--- config.mk ---
export PLATFORM = ihp-sg13g2
export DESIGN_NAME = codec_cfg_sequencer_flat
export DESIGN_NICKNAME = d
export VERILOG_FILES = /design/src/rtl/codec_cfg_sequencer_if.sv /design/src/rtl/codec_cfg_sequencer.sv /design/src/flat_wrapper.sv
export SDC_FILE = /design/constraint.sdc
export NUM_CORES = 1
export LEC_CHECK = 0
export ABC_AREA = 1
export BUFFER_PORTS_ARGS = -buffer_cell sg13g2_buf_2
export CORE_MARGIN = 20
export CORE_UTILIZATION = 36
export CTS_BUF_LIST = sg13g2_buf_2 sg13g2_buf_4 sg13g2_buf_8
export CTS_CLUSTER_DIAMETER = 100
export DETAILED_ROUTE_END_ITERATION = 12
export SYNTH_ARGS = -nofsm -noshare
export SYNTH_HDL_FRONTEND = slang
export SYNTH_SLANG_ARGS = --single-unit
--- constraint.sdc ---
create_clock -name CLOCK -period 1.45 [get_ports CLOCK]
set_input_delay 0.29 -clock CLOCK [delete_from_list [all_inputs] [get_ports CLOCK]]
set_output_delay 0.29 -clock CLOCK [all_outputs]
set_load 0.01 [all_outputs]
--- src/rtl/codec_cfg_sequencer_if.sv ---
// Go/done handshake between the codec configuration sequencer and the I2C serialiser.
interface codec_cfg_sequencer_if;
    logic        i2c_go;
    logic [23:0] i2c_data;
    logic        i2c_done;
    logic        i2c_ack_ok;

    modport master (output i2c_go, output i2c_data, input i2c_done, input i2c_ack_ok);
    modport slave  (input i2c_go, input i2c_data, output i2c_done, output i2c_ack_ok);
endinterface

--- src/rtl/codec_cfg_sequencer.sv ---
// WM8731 register-load sequencer: settle, walk the config table, then rewrite volume on request.
// Optional per-word retry on NACK/timeout is enabled by defining CODEC_CFG_RETRY_EN.
module codec_cfg_sequencer #(
    parameter int unsigned ROM_DEPTH   = 12,
    parameter logic [7:0]  DEV_ADDR    = 8'h34,
    parameter int unsigned SETTLE_LOG2 = 10,
    parameter int unsigned TIMEOUT     = 4096,
    parameter int unsigned MAX_RETRY   = 3
) (
    input  logic                         CLOCK,
    input  logic                         RESET,
    codec_cfg_sequencer_if.master        i2c,
    input  logic [6:0]                   vol,
    input  logic                         vol_update,
    output logic                         cfg_busy,
    output logic                         cfg_done,
    output logic                         cfg_error,
    output logic [5:0]                   err_index
);

    localparam int unsigned TMO_W    = $clog2(TIMEOUT);
    localparam logic [5:0]  LAST_IDX = 6'(ROM_DEPTH - 1);
    localparam logic [5:0]  VOL_IDX  = 6'd9;
    localparam logic [5:0]  VOL_LAST = 6'd10;

    if (ROM_DEPTH < 12 || ROM_DEPTH > 64 || SETTLE_LOG2 < 1 || TIMEOUT < 2 || MAX_RETRY > 255)
    begin : g_param_check
        $error("codec_cfg_sequencer: parameter out of range");
    end

    typedef enum logic [2:0] {
        ST_SETTLE, ST_LOAD, ST_ISSUE, ST_WAIT, ST_NEXT, ST_DONE, ST_FAIL, ST_ERROR
    } state_e;

    state_e                 state_q;
    logic [SETTLE_LOG2-1:0] settle_q;
    logic [TMO_W-1:0]       tmo_q;
    logic [5:0]             index_q;
    logic                   update_q;
    logic                   pend_q;
    logic                   go_q;
    logic [23:0]            data_q;
    logic                   busy_q;
    logic                   done_q;
    logic                   error_q;
    logic [5:0]             err_idx_q;
    logic [15:0]            rom_val_d;

`ifdef CODEC_CFG_RETRY_EN
    localparam int unsigned RETRY_W = $clog2(MAX_RETRY + 2);
    logic [RETRY_W-1:0] retry_q;
`endif

    // Volume entries sample vol at LOAD time, so the table is combinational on index and vol.
    always_comb begin
        // NOTE: default first so every path assigns rom_val_d and no latch is inferred.
        rom_val_d = 16'h0000;
        case (index_q)
            6'd0:    rom_val_d = 16'h1E00;
            6'd1:    rom_val_d = 16'h1200;
            6'd2:    rom_val_d = 16'h0C00;
            6'd3:    rom_val_d = 16'h0217;
            6'd4:    rom_val_d = 16'h0812;
            6'd5:    rom_val_d = 16'h0A00;
            6'd6:    rom_val_d = 16'h0017;
            6'd7:    rom_val_d = 16'h0E42;
            6'd8:    rom_val_d = 16'h101C;
            6'd9:    rom_val_d = {7'h02, 2'b00, vol};
            6'd10:   rom_val_d = {7'h03, 2'b00, vol};
            6'd11:   rom_val_d = 16'h1201;
            default: rom_val_d = 16'h0000;
        endcase
    end

    always_ff @(posedge CLOCK or negedge RESET) begin
        if (!RESET) begin
            state_q   <= ST_SETTLE;
            settle_q  <= '0;
            tmo_q     <= '0;
            index_q   <= '0;
            update_q  <= 1'b0;
            pend_q    <= 1'b0;
            go_q      <= 1'b0;
            data_q    <= '0;
            busy_q    <= 1'b0;
            done_q    <= 1'b0;
            error_q   <= 1'b0;
            err_idx_q <= '0;
`ifdef CODEC_CFG_RETRY_EN
            retry_q   <= '0;
`endif
        end else begin
            // NOTE: non-blocking throughout; later assignments in this block override the defaults.
            go_q <= 1'b0;
            if (vol_update && state_q != ST_ERROR) pend_q <= 1'b1;

            case (state_q)
                ST_SETTLE: begin
                    if (settle_q == '1) begin
                        index_q <= '0;
                        state_q <= ST_LOAD;
                    end else begin
                        settle_q <= settle_q + SETTLE_LOG2'(1);
                    end
                end
                ST_LOAD: begin
                    data_q  <= {DEV_ADDR, rom_val_d};
                    busy_q  <= 1'b1;
                    state_q <= ST_ISSUE;
                end
                ST_ISSUE: begin
                    go_q    <= 1'b1;
                    tmo_q   <= '0;
                    state_q <= ST_WAIT;
                end
                ST_WAIT: begin
                    if (i2c.i2c_done) begin
                        state_q <= i2c.i2c_ack_ok ? ST_NEXT : ST_FAIL;
                    end else if (tmo_q == TMO_W'(TIMEOUT - 1)) begin
                        state_q <= ST_FAIL;
                    end else begin
                        tmo_q <= tmo_q + TMO_W'(1);
                    end
                end
                ST_NEXT: begin
                    index_q <= index_q + 6'd1;
`ifdef CODEC_CFG_RETRY_EN
                    retry_q <= '0;
`endif
                    if (index_q == (update_q ? VOL_LAST : LAST_IDX)) begin
                        if (!update_q) done_q <= 1'b1;
                        update_q <= 1'b0;
                        busy_q   <= 1'b0;
                        state_q  <= ST_DONE;
                    end else begin
                        state_q <= ST_LOAD;
                    end
                end
                ST_DONE: begin
                    // A request arriving in this very cycle is taken directly.
                    if (pend_q || vol_update) begin
                        pend_q   <= 1'b0;
                        index_q  <= VOL_IDX;
                        update_q <= 1'b1;
                        busy_q   <= 1'b1;
                        state_q  <= ST_LOAD;
                    end
                end
                ST_FAIL: begin
`ifdef CODEC_CFG_RETRY_EN
                    retry_q <= retry_q + RETRY_W'(1);
                    if (retry_q < RETRY_W'(MAX_RETRY)) begin
                        state_q <= ST_LOAD;
                    end else begin
                        error_q   <= 1'b1;
                        err_idx_q <= index_q;
                        busy_q    <= 1'b0;
                        state_q   <= ST_ERROR;
                    end
`else
                    error_q   <= 1'b1;
                    err_idx_q <= index_q;
                    busy_q    <= 1'b0;
                    state_q   <= ST_ERROR;
`endif
                end
                ST_ERROR: begin
                    state_q <= ST_ERROR;
                end
            endcase
        end
    end

    assign i2c.i2c_go   = go_q;
    assign i2c.i2c_data = data_q;
    assign cfg_busy     = busy_q;
    assign cfg_done     = done_q;
    assign cfg_error    = error_q;
    assign err_index    = err_idx_q;

endmodule

--- src/flat_wrapper.sv ---
// flat-port wrapper written by rule: the top's interface ports become plain ports
module codec_cfg_sequencer_flat 
#(
    parameter int unsigned ROM_DEPTH   = 12,
    parameter logic [7:0]  DEV_ADDR    = 8'h34,
    parameter int unsigned SETTLE_LOG2 = 10,
    parameter int unsigned TIMEOUT     = 4096,
    parameter int unsigned MAX_RETRY   = 3
)
  (CLOCK, RESET, vol, vol_update, cfg_busy, cfg_done, cfg_error, err_index, i2c_i2c_go, i2c_i2c_data, i2c_i2c_done, i2c_i2c_ack_ok);
  codec_cfg_sequencer_if i2c_i ();
  input  logic CLOCK;
  input  logic RESET;
  input  logic [6:0] vol;
  input  logic vol_update;
  output logic cfg_busy;
  output logic cfg_done;
  output logic cfg_error;
  output logic [5:0] err_index;
  output wire logic [$bits(i2c_i.i2c_go)-1:0] i2c_i2c_go;
  output wire logic [$bits(i2c_i.i2c_data)-1:0] i2c_i2c_data;
  input wire logic [$bits(i2c_i.i2c_done)-1:0] i2c_i2c_done;
  input wire logic [$bits(i2c_i.i2c_ack_ok)-1:0] i2c_i2c_ack_ok;
  assign i2c_i2c_go = i2c_i.i2c_go;
  assign i2c_i2c_data = i2c_i.i2c_data;
  assign i2c_i.i2c_done = i2c_i2c_done;
  assign i2c_i.i2c_ack_ok = i2c_i2c_ack_ok;
  codec_cfg_sequencer #(.ROM_DEPTH(ROM_DEPTH), .DEV_ADDR(DEV_ADDR), .SETTLE_LOG2(SETTLE_LOG2), .TIMEOUT(TIMEOUT), .MAX_RETRY(MAX_RETRY)) u_core (.CLOCK(CLOCK), .RESET(RESET), .i2c(i2c_i), .vol(vol), .vol_update(vol_update), .cfg_busy(cfg_busy), .cfg_done(cfg_done), .cfg_error(cfg_error), .err_index(err_index));
endmodule
==> impl_metrics.py, run 1 <==
metrics = {
    "yosys": {
        "synth_seq_cells": 55,
        "ys_seq_area_share_pct": 53.5,
        "ys_top_cells_by_area": "dfrbpq_1, nand2_1, nor2_1",
        "synth-main-ff-cell": "dfrbpq_1",
        "synthesis.area_mm2": 0.00503,
        "synth_common_cells": "nand2_1, dfrbpq_1, inv_1",
        "yosysTopAreaCell": "dfrbpq_1",
        "avgSynthCellArea_um2": 14.9,
        "yosys_warnings": 1,
        "yosysUniqueCellTypes": 24,
        "synthCells": 338,
        "synth_most_common_cell": "nand2_1",
        "synth_top_area_share_pct": 53.5,
    },
    "setup_path": {
        "worstPathRequired_ns": 1.57,
        "startpoint_type": "flop",
        "reg2reg_depth": 10,
        "setup.worst_path.class": "reg -> reg",
        "crit_fanout": 8,
        "cp-startpoint": "u_core.tmo_q[0]$_DFFE_PN0P_",
        "rr_endpoint": "u_core.tmo_q[1]$_DFFE_PN0P_",
        "critPathArrivalTime_ns": 1.56,
        "r2r-start": "u_core.tmo_q[0]$_DFFE_PN0P_",
        "end_kind": "flop",
        "ff2ff_setup_slack_ns": 0.003,
    },
    "detailed_routing": {
        "via_count": 2407,
        "dr.pass1.iters": 4,
        "wl_metal4_um": 261,
        "drt-initial-drc-count": 134,
        "wirelength_um": 9000,
        "wl_metal2_um": 4590,
        "vias_per_cell": 5.80,
        "dr_wl_metal3_um": 4150,
        "wl_per_cell_um": 21.7,
        "drc": 0,
        "postRouteAntennaNets": 0,
    },
    "finish": {
        "antenna_cells": 0,
        "fin_nets": 428,
        "area_growth_pct": 14.9,
        "post-route-util_pct": 43.2,
        "drive_gt1_share_pct": 18.1,
        "design_area_mm2": 0.00578,
    },
    "power": {
        "powerDensity_mw_per_mm2": 742,
        "ir_drop_v": 0.0161,
        "p_leak_nw": 493,
    },
    "grt": {
        "globalRouteOverflowTotal": 0,
        "grt_max_degree": 9,
        "grt_first_pass_wirelength_um": 14200,
        "antenna_found_initial": 0,
        "grt.total_usage_pct": 4.99,
        "grt_pass1_vias": 2438,
    },
    "clock_network": {
        "htreeDepth": 3,
        "insertion_delay_ns": 0.23,
        "cts_root_buf": "buf_4",
        "clkSlewWorstSetupHoldPaths_ns": 0.05,
        "clockBufferDepth": 2,
        "tritoncts": "done",
        "cts_sinks": 55,
        "numCtsBuffers": 9,
    },
    "die": {
        "core_region_area_mm2": 0.0134,
        "ios": 46,
        "die_h_um": 158,
        "tap_cells": 0,
        "rows": 30,
        "start_util_pct": 37.6,
        "fp.dieW_um": 158,
        "die-area_mm2": 0.0250,
    },
    "sta": {
        "post-route-period-util_pct": 99.8,
        "fin_tns_setup_ns": 0,
        "rsz0062_at_grt": "yes",
        "setup_viol": 0,
        "worst_pin_slew_ns": 0.301,
        "final.min_clock_period_ns": 1.45,
        "finalHoldViolCount": 0,
        "final_max_slew_viol_count": 0,
        "max_freq_mhz": 691,
        "finClkSkew_ns": 0.00666,
        "max_slew_margin_pct": 88.0,
        "fanout_violations": 0,
    },
    "min_path": {
        "hold-path-endpoint": "u_core.i2c.i2c_data[5]$_DFFE_PN0P_",
        "hold_path_class": "in -> reg",
        "min_path_cells": 3,
        "worstHoldStart": "vol[5]",
    },
    "run_status": {
        "status": "finished, final reports clean",
    },
    "placement": {
        "gp_congestion": 0.487,
        "dp_hpwl_um": 6800,
        "numPortBuffers": 35,
        "place_area_mm2": 0.00546,
    },
    "flow_run": {
        "maxCapViolCount": 0,
    },
}
cell families (layout without fill, tap and decap cells):
family	after synthesis	count (layout)	share of synthesized area [%]
buffers and inverters	63	131	8.18
DFF	55	55	53.5
and+or+nand+nor	156	156	25.3
AOI/OAI and AO/OA	54	54	10.2
other	1	10	0.144
xor gates and xnor gates	9	9	2.60
routing by layer:
metal	global-route usage [%]	vias to the layer above	part of all wire [%]
Metal2	11.7	1090	51
Metal4	0.222	0	2.9
Metal1	-	1275	-
Metal3	8.46	42	46
Metal5	0	-	0
cell type report:
type / count / area [um^2]
fillers: 851 / 7610
clock inverters: 1 / 5.44
clock buffers: 9 / 131
inverters: 42 / 229
flip-flops and latches: 55 / 2700
multi-input cells: 219 / 1980
repair buffers: 79 / 664
tie cells: 10 / 72.6
layout by cell type, fill, tap and decap left out, types with 4 or more instances in the layout:
cell type	Yosys	final
dfrbpq_1	55	51
nand2_1	56	44
inv_1	42	43
buf_2	0	41
nor2_1	40	39
buf_1	18	37
o21ai_1	26	26
nand3_1	22	22
a21oi_1	20	20
nor3_1	18	18
nand2_2	3	15
tielo	1	10
buf_4	2	9
xnor2_1	7	7
nand4_1	4	4
nand2b_1	4	4
nor2b_1	4	4
a22oi_1	4	4
dfrbpq_2	0	4
through the flow:
step	total power, W	hold slack (ns)	worst slack, ns	instances
floorplan	0.00330	0.262	0.122	347
global route	0.00452	0.223	-0.154	415
CTS	0.00426	0.207	0.0421	401
detailed placement	0.00371	0.279	0.0606	391
finish	0.00429	0.224	0.00319	415
global placement	0.00369	0.273	0.124	391
state kept, by name (all words and copies together), names as in the netlist:
register / flops
u_core.i2c.i2c_data: 12
u_core.tmo_q: 12
u_core.settle_q: 10
u_core.err_index: 6
u_core.index_q: 6
u_core.state_q: 3
u_core.cfg_busy: 1
u_core.cfg_done: 1
u_core.cfg_error: 1
u_core.i2c.i2c_go: 1
u_core.pend_q: 1
u_core.update_q: 1
where the power goes:
group          internal (W)  switching [W]  total (W)
Sequential          0.00253       0.000161    0.00269
Combinational      0.000428       0.000615    0.00104
Clock              0.000231       0.000321   0.000553
Total               0.00319        0.00110    0.00429
worst max-delay path by stage:
stage                     slack (ns)  cells after the start                       endpoint
after CTS                       0.04                      9    u_core.tmo_q[0]$_DFFE_PN0P_
after floorplan                 0.12                     11    u_core.tmo_q[9]$_DFFE_PN0P_
final                          0.003                     10    u_core.tmo_q[1]$_DFFE_PN0P_
after global placement          0.12                     10  u_core.state_q[0]$_DFFE_PN0P_
after detailed placement        0.06                     10  u_core.state_q[0]$_DFFE_PN0P_
after global routing           -0.15                     10    u_core.tmo_q[1]$_DFFE_PN0P_
worst max-delay path: stages (launching register included):
cell      delay [ns]
dfrbpq_2        0.20
nand2_2         0.06
nor3_2          0.10
nand4_1         0.15
nor3_2          0.17
nand4_1         0.17
nand3_1         0.15
nand2_2         0.12
buf_8           0.12
nand2_1         0.04
nand2_1         0.05
what timing repair did:
action | in CTS | in global routing
gates resized for setup | 0 | 22
setup endpoints to repair | 0 | 16
hold buffers | 0 | 0
setup buffers | 0 | 14
Note: power is estimated with default switching activity, not from simulation.
==> run 2: changes to the inputs <==
--- a/config.mk
+++ b/config.mk
@@ -8,10 +8,11 @@
 export ABC_AREA = 1
 export BUFFER_PORTS_ARGS = -buffer_cell sg13g2_buf_2
 export CORE_MARGIN = 20
-export CORE_UTILIZATION = 36
+export CORE_UTILIZATION = 55
 export CTS_BUF_LIST = sg13g2_buf_2 sg13g2_buf_4 sg13g2_buf_8
 export CTS_CLUSTER_DIAMETER = 100
 export DETAILED_ROUTE_END_ITERATION = 12
+export PLACE_DENSITY = 0.79
 export SYNTH_ARGS = -nofsm -noshare
 export SYNTH_HDL_FRONTEND = slang
 export SYNTH_SLANG_ARGS = --single-unit
==> run 2 against run 1 <==
  * Clock-buffer cell count unchanged
  * Maximum frequency grew 0.35%
  * Sequential share of layout area decreased by 0.077 points
  * Worst setup slack improved by 0.0051 ns
  * Non-clock buffer count fell by 6
  * Clock skew shrank 0.0033 ns
  * Critical path depth down 1
  * Sequential cell count did not move
  * Combinational power barely moved
  * Core utilization is 24 points higher
  * Wire length shrank 2.4%
  * Global-route usage increased by 1.5 points
  * Critical path type unchanged
  * Critical endpoint is now u_core.tmo_q[8]$_DFFE_PN0P_
  * Highest routed layer unchanged
==> impl_metrics.py, run 2 (synthesis gave the netlist of run 1 again) <==
metrics = {
    "clock_network": {
        "cts_root_buf": "buf_4",
        "cts_sinks": 55,
        "insertion_delay_ns": 0.23,
        "htreeDepth": 3,
        "clkSlewWorstSetupHoldPaths_ns": 0.05,
        "tritoncts": "done",
        "clockBufferDepth": 2,
        "numCtsBuffers": 9,
    },
    "min_path": {
        "hold-path-endpoint": "u_core.i2c.i2c_data[5]$_DFFE_PN0P_",
        "hold_path_class": "in -> reg",
        "min_path_cells": 3,
        "worstHoldStart": "vol[5]",
    },
    "detailed_routing": {
        "vias_per_cell": 5.77,
        "via_count": 2361,
        "dr.pass1.iters": 4,
        "drc": 0,
        "postRouteAntennaNets": 0,
        "drt-initial-drc-count": 103,
        "wl_per_cell_um": 21.5,
        "wirelength_um": 8790,
    },
    "finish": {
        "design_area_mm2": 0.00578,
        "drive_gt1_share_pct": 18.6,
        "fin_nets": 422,
        "final_common_cell": "dfrbpq_1",
        "antenna_cells": 0,
        "layout_common_cells": "dfrbpq_1, inv_1, nor2_1",
        "area_growth_pct": 14.9,
    },
    "placement": {
        "numPortBuffers": 35,
        "dp_hpwl_um": 6710,
        "gp_congestion": 0.493,
        "place_area_mm2": 0.00549,
    },
    "die": {
        "tap_cells": 0,
        "die-area_mm2": 0.0184,
        "die_h_um": 136,
        "start_util_pct": 58.4,
        "ios": 46,
        "rows": 24,
        "fp.dieW_um": 136,
        "core_region_area_mm2": 0.00862,
    },
    "power": {
        "p_leak_nw": 201,
        "switching_share_pct": 25.2,
        "pwr-share-comb_pct": 24.8,
        "intPower_w": 0.00320,
        "powerDensity_mw_per_mm2": 740,
        "p_seq_share_pct": 62.5,
        "power.clock.fraction_pct": 12.7,
        "switching_power_w": 0.00108,
        "ir_drop_v": 0.0101,
    },
    "grt": {
        "grt_pass1_vias": 2301,
        "antenna_found_initial": 0,
        "grt_first_pass_wirelength_um": 13600,
        "grt_max_degree": 9,
        "globalRouteOverflowTotal": 0,
        "grt.total_usage_pct": 6.54,
    },
    "sta": {
        "rsz0062_at_grt": "yes",
        "finClkSkew_ns": 0.00336,
        "final.min_clock_period_ns": 1.44,
        "worst_pin_slew_ns": 0.313,
        "setup_viol": 0,
        "final_max_slew_viol_count": 0,
        "max_freq_mhz": 694,
        "finalHoldViolCount": 0,
        "fanout_violations": 0,
        "max_slew_margin_pct": 87.5,
        "post-route-period-util_pct": 99.4,
        "timing.hold.ws_ns": 0.247,
    },
    "setup_path": {
        "setup.worst_path.class": "reg -> reg",
        "rr_endpoint": "u_core.tmo_q[8]$_DFFE_PN0P_",
        "cp_top_family": "simple AND/OR/NAND/NOR gates",
        "r2r-start": "u_core.tmo_q[0]$_DFFE_PN0P_",
        "cp_cell_sequence": "nand2_2 > nor3_2 > nand4_1 > nor3_2 > nand4_1 > nand3_1 > buf_2 > nand3_1 > nand2_2",
        "slowest_stage": "dfrbpq_2",
        "worstPathRequired_ns": 1.57,
        "path_buf_inv": 1,
        "reg2reg_depth": 9,
        "crit_fanout": 6,
        "end_kind": "flop",
        "startpoint_type": "flop",
        "max_stage_delay_ns": 0.20,
        "ff2ff_setup_slack_ns": 0.008,
        "critPathArrivalTime_ns": 1.56,
    },
    "run_status": {
        "status": "finished, final reports clean",
    },
    "flow_run": {
        "maxCapViolCount": 0,
    },
}
-- run 2: changes by cell type in the layout (fill, tap and decap cells not counted) --
cell,change
buf_4,+1
nand2_1,-6
nor2_2,-1
buf_1,-4
buf_8,+2
nor2_1,+1
buf_2,-5
nand2_2,+6
dfrbpq_2,-2
dfrbpq_1,+2
-- run 2: layout make-up --
cell class	count	area, um^2
tie	10	72.6
inverter	42	229
timing repair buffer	73	651
fill	442	2840
clock inverter	1	5.44
sequential	55	2700
multi-input combinational	219	2000
clock buffer	9	131
-- run 2: power by group through the flow --
stage | Combinational (W) | Sequential [W] | Clock, W
floorplan | 0.000592 | 0.00271 | 0
global placement | 0.000977 | 0.00269 | 0
detailed placement | 0.000995 | 0.00270 | 0
CTS | 0.000998 | 0.00267 | 0.000553
global route | 0.00118 | 0.00269 | 0.000601
finish | 0.00106 | 0.00268 | 0.000541
-- run 2: worst max path at each step --
stage / start / to / slack [ns] / cells after the start
2_1_floorplan: u_core.tmo_q[0]$_DFFE_PN0P_ / u_core.tmo_q[9]$_DFFE_PN0P_ / 0.12 / 11
3_3_place_gp: u_core.tmo_q[0]$_DFFE_PN0P_ / u_core.state_q[2]$_DFFE_PN0P_ / 0.12 / 9
3_5_place_dp: u_core.tmo_q[0]$_DFFE_PN0P_ / u_core.tmo_q[5]$_DFFE_PN0P_ / 0.06 / 10
4_1_cts: u_core.tmo_q[0]$_DFFE_PN0P_ / u_core.tmo_q[5]$_DFFE_PN0P_ / 0.04 / 10
5_1_grt: u_core.tmo_q[0]$_DFFE_PN0P_ / u_core.state_q[2]$_DFFE_PN0P_ / -0.13 / 9
6_report: u_core.tmo_q[0]$_DFFE_PN0P_ / u_core.tmo_q[8]$_DFFE_PN0P_ / 0.008 / 9
-- run 2: metrics by stage --
stage          total power [W]  util [%]  worst slack, ns  setup TNS (ns)  std cells
4_1_cts                0.00423      65.3           0.0369               0        404
6_report               0.00428      67.1          0.00827               0        409
5_1_grt                0.00448      67.1           -0.129           -1.45        409
3_3_place_gp           0.00367      63.7            0.118               0        394
2_1_floorplan          0.00330         -            0.122               0        347
3_5_place_dp           0.00370      63.7           0.0595               0        394
-- run 2: worst min-delay path, delay by kind of cell --
kind,cells,cell delay [ns]
AOI/OAI and AO/OA,1,0.05
and+or+nand+nor,1,0.04
buffers and inverters,1,0.06
-- run 2: routing by layer --
| metal | track usage [%] | wire, um | vias to the layer above |
|---|---|---|---|
| Metal1 | - | - | 1266 |
| Metal5 | 0 | 0 | - |
| Metal4 | 0.182 | 300 | 0 |
| Metal2 | 17.3 | 4900 | 1032 |
| Metal3 | 9.66 | 3590 | 63 |
-- run 2: repair_timing --
item                       CTS  global route
setup buffers                0             5
setup endpoints to repair    0            14
hold buffers                 0             0
resized for setup            0            28
==> run 3: changes to the inputs <==
--- a/config.mk
+++ b/config.mk
@@ -5,7 +5,6 @@
 export SDC_FILE = /design/constraint.sdc
 export NUM_CORES = 1
 export LEC_CHECK = 0
-export ABC_AREA = 1
 export BUFFER_PORTS_ARGS = -buffer_cell sg13g2_buf_2
 export CORE_MARGIN = 20
 export CORE_UTILIZATION = 55
==> run 3 against run 2 <==
  * Clock power grew 1%
  * Largest cell class unchanged
  * Critical endpoint is now u_core.tmo_q[3]$_DFFE_PN0P_
  * Worst hold slack lost 0.026 ns
  * Register-to-register slack gained 0.20 ns
  * Clock skew grew 0.0042 ns
  * Non-clock buffer count shrank 12
==> impl_metrics.py, run 3 <==
metrics = {
    "power": {
        "p_leak_nw": 248,
        "switching_share_pct": 26.3,
        "powerDensity_mw_per_mm2": 771,
        "p_seq_share_pct": 62.9,
        "power.clock.fraction_pct": 12.0,
        "switching_power_w": 0.00120,
        "pwr-share-comb_pct": 25.0,
        "intPower_w": 0.00336,
        "ir_drop_v": 0.00663,
    },
    "flow_run": {
        "maxCapViolCount": 0,
    },
    "setup_path": {
        "critPathArrivalTime_ns": 1.35,
        "startpoint_type": "flop",
        "reg2reg_depth": 4,
        "crit_fanout": 7,
        "setup.worst_path.class": "reg -> reg",
        "end_kind": "flop",
        "worstPathRequired_ns": 1.56,
    },
    "detailed_routing": {
        "drt-initial-drc-count": 115,
        "wl_per_cell_um": 23.9,
        "dr.pass1.iters": 4,
        "wirelength_um": 9400,
        "via_count": 2491,
        "postRouteAntennaNets": 0,
        "drc": 0,
        "vias_per_cell": 6.34,
    },
    "grt": {
        "grt_max_degree": 9,
        "antenna_found_initial": 0,
        "grt_pass1_vias": 2448,
        "grt.total_usage_pct": 6.57,
        "globalRouteOverflowTotal": 0,
        "grt_first_pass_wirelength_um": 14600,
    },
    "die": {
        "start_util_pct": 58.4,
        "die-area_mm2": 0.0196,
        "core_region_area_mm2": 0.00943,
        "die_h_um": 140,
        "ios": 46,
        "fp.dieW_um": 140,
        "rows": 25,
        "tap_cells": 0,
    },
    "sta": {
        "worst_pin_slew_ns": 0.312,
        "max_freq_mhz": 804,
        "post-route-period-util_pct": 85.8,
        "final_max_slew_viol_count": 0,
        "setup_slack_ns": 0.206,
        "rsz0062_at_grt": "no",
        "finalHoldViolCount": 0,
        "final.min_clock_period_ns": 1.24,
        "setup_viol": 0,
        "finClkSkew_ns": 0.00752,
        "timing.hold.ws_ns": 0.221,
        "fin_tns_setup_ns": 0,
        "fanout_violations": 0,
        "max_slew_margin_pct": 87.6,
    },
    "finish": {
        "fin_nets": 406,
        "layout_common_cells": "dfrbpq_1, o21ai_1, buf_2",
        "multi_input_area_mm2": 0.00236,
        "area_growth_pct": 7.25,
        "num-fill-cells": 486,
        "final_common_cell": "dfrbpq_1",
        "antenna_cells": 0,
        "register_area_mm2": 0.00269,
        "drive_gt1_share_pct": 13.2,
    },
    "clock_network": {
        "cts_resized": 0,
        "clockBufferDepth": 2,
        "insertion_delay_ns": 0.24,
        "cts_setup_buffers": 0,
        "clkSlewWorstSetupHoldPaths_ns": 0.05,
        "numCtsBuffers": 9,
        "htreeDepth": 3,
        "tritoncts": "done",
        "cts_sinks": 55,
        "cts_hold_repair.buffers": 0,
        "cts_root_buf": "buf_4",
    },
    "yosys": {
        "synth_top_area_share_pct": 48.9,
        "yosysTopAreaCell": "dfrbpq_1",
        "ys_seq_area_share_pct": 48.9,
        "synth_most_common_cell": "dfrbpq_1",
        "yosysUniqueCellTypes": 36,
        "synthCells": 344,
        "synth_common_cells": "dfrbpq_1, o21ai_1, nand2_1",
        "yosys_warnings": 1,
        "avgSynthCellArea_um2": 16.0,
        "synth-main-ff-cell": "dfrbpq_1",
        "synth_seq_cells": 55,
        "ys_top_cells_by_area": "dfrbpq_1, o21ai_1, nand2_1",
        "synthesis.area_mm2": 0.00551,
    },
    "placement": {
        "dp_hpwl_um": 7350,
        "place_ws_ns": 0.237,
        "gp_congestion": 0.523,
        "numPortBuffers": 35,
    },
    "run_status": {
        "status": "finished, final reports clean",
    },
    "min_path": {
        "hold_path_class": "in -> reg",
        "min_path_cells": 3,
    },
}
run 3: changes by cell type in the layout (fill, tap and decap cells not counted), moves of 8 or more:
| cell | before | now |
|---|---|---|
| and2_1 | 0 | 8 |
| nor2_1 | 40 | 19 |
| nand2b_1 | 4 | 12 |
| a22oi_1 | 4 | 13 |
| nand3_1 | 22 | 10 |
| inv_1 | 43 | 25 |
| o21ai_1 | 26 | 39 |
| mux2_1 | 0 | 13 |
| a21o_1 | 2 | 13 |
| nor3_1 | 18 | 8 |
| nand2_2 | 21 | 0 |
| buf_1 | 33 | 25 |
| nand4_1 | 4 | 13 |
run 3: cell type report:
type | instances | area share [%]
Clock buffer | 9 | 2.21
Clock inverter | 1 | 0.0922
Inverter | 24 | 2.21
Multi-Input combinational cell | 233 | 39.9
Sequential cell | 55 | 45.6
Tie cell | 10 | 1.23
Timing Repair Buffer | 61 | 8.69
run 3: worst paths after layout:
| path | from | end | slack (ns) |
|---|---|---|---|
| max | u_core.tmo_q[0]$_DFFE_PN0P_ | u_core.tmo_q[3]$_DFFE_PN0P_ | 0.21 |
| min in group asynchronous | RESET | u_core.state_q[2]$_DFFE_PN0P_ | 0.27 |
| max in group asynchronous | RESET | u_core.i2c.i2c_data[11]$_DFFE_PN0P_ | 0.77 |
| min | vol[5] | u_core.i2c.i2c_data[5]$_DFFE_PN0P_ | 0.22 |
| min reg2reg | u_core.err_index[2]$_DFFE_PN0P_ | u_core.err_index[2]$_DFFE_PN0P_ | 0.28 |
| max reg2reg | u_core.tmo_q[0]$_DFFE_PN0P_ | u_core.tmo_q[3]$_DFFE_PN0P_ | 0.21 |
run 3: metrics by stage:
step	utilization [%]	instances	power (W)	instance area, um^2
finish	62.6	393	0.00455	5910
global route	62.6	393	0.00477	5910
CTS	62.6	393	0.00457	5910
detailed placement	61.2	383	0.00403	5770
global placement	61.2	383	0.00399	5770
floorplan	-	353	0.00366	5570
run 3: power by group through the flow:
stage,sequential [W],combinational [W],clock [W]
after floorplan,0.00285,0.000805,0
after global placement,0.00288,0.00111,0
after detailed placement,0.00289,0.00114,0
after CTS,0.00286,0.00114,0.000572
after global routing,0.00290,0.00126,0.000610
final,0.00286,0.00114,0.000547
run 3: routing by layer:
layer	vias to the layer above	wire, um	part of all wire, %	GRT usage, %
Metal1	1314	-	-	-
Metal2	1126	4870	52	16.4
Metal3	51	4290	46	10.6
Metal4	0	234	2.5	0
Metal5	-	0	0	0
run 3: cell families (layout without fill, tap and decap cells):
family / count (synthesis) / after routing / synth area share, %
muxes: 14 / 14 / 4.65
and+or+nand+nor: 132 / 132 / 21.9
AOI/OAI and AO/OA: 83 / 83 / 15.2
other: 1 / 10 / 0.132
buffers and inverters: 55 / 95 / 8.11
xor gates and xnor gates: 4 / 4 / 1.05
DFF: 55 / 55 / 48.9
run 3: worst max-delay path, stage by stage (launching register included):
cell	delay, ns
dfrbpq_1	0.26
and4_1	0.23
nand3_1	0.29
a21o_1	0.24
a22oi_1	0.09
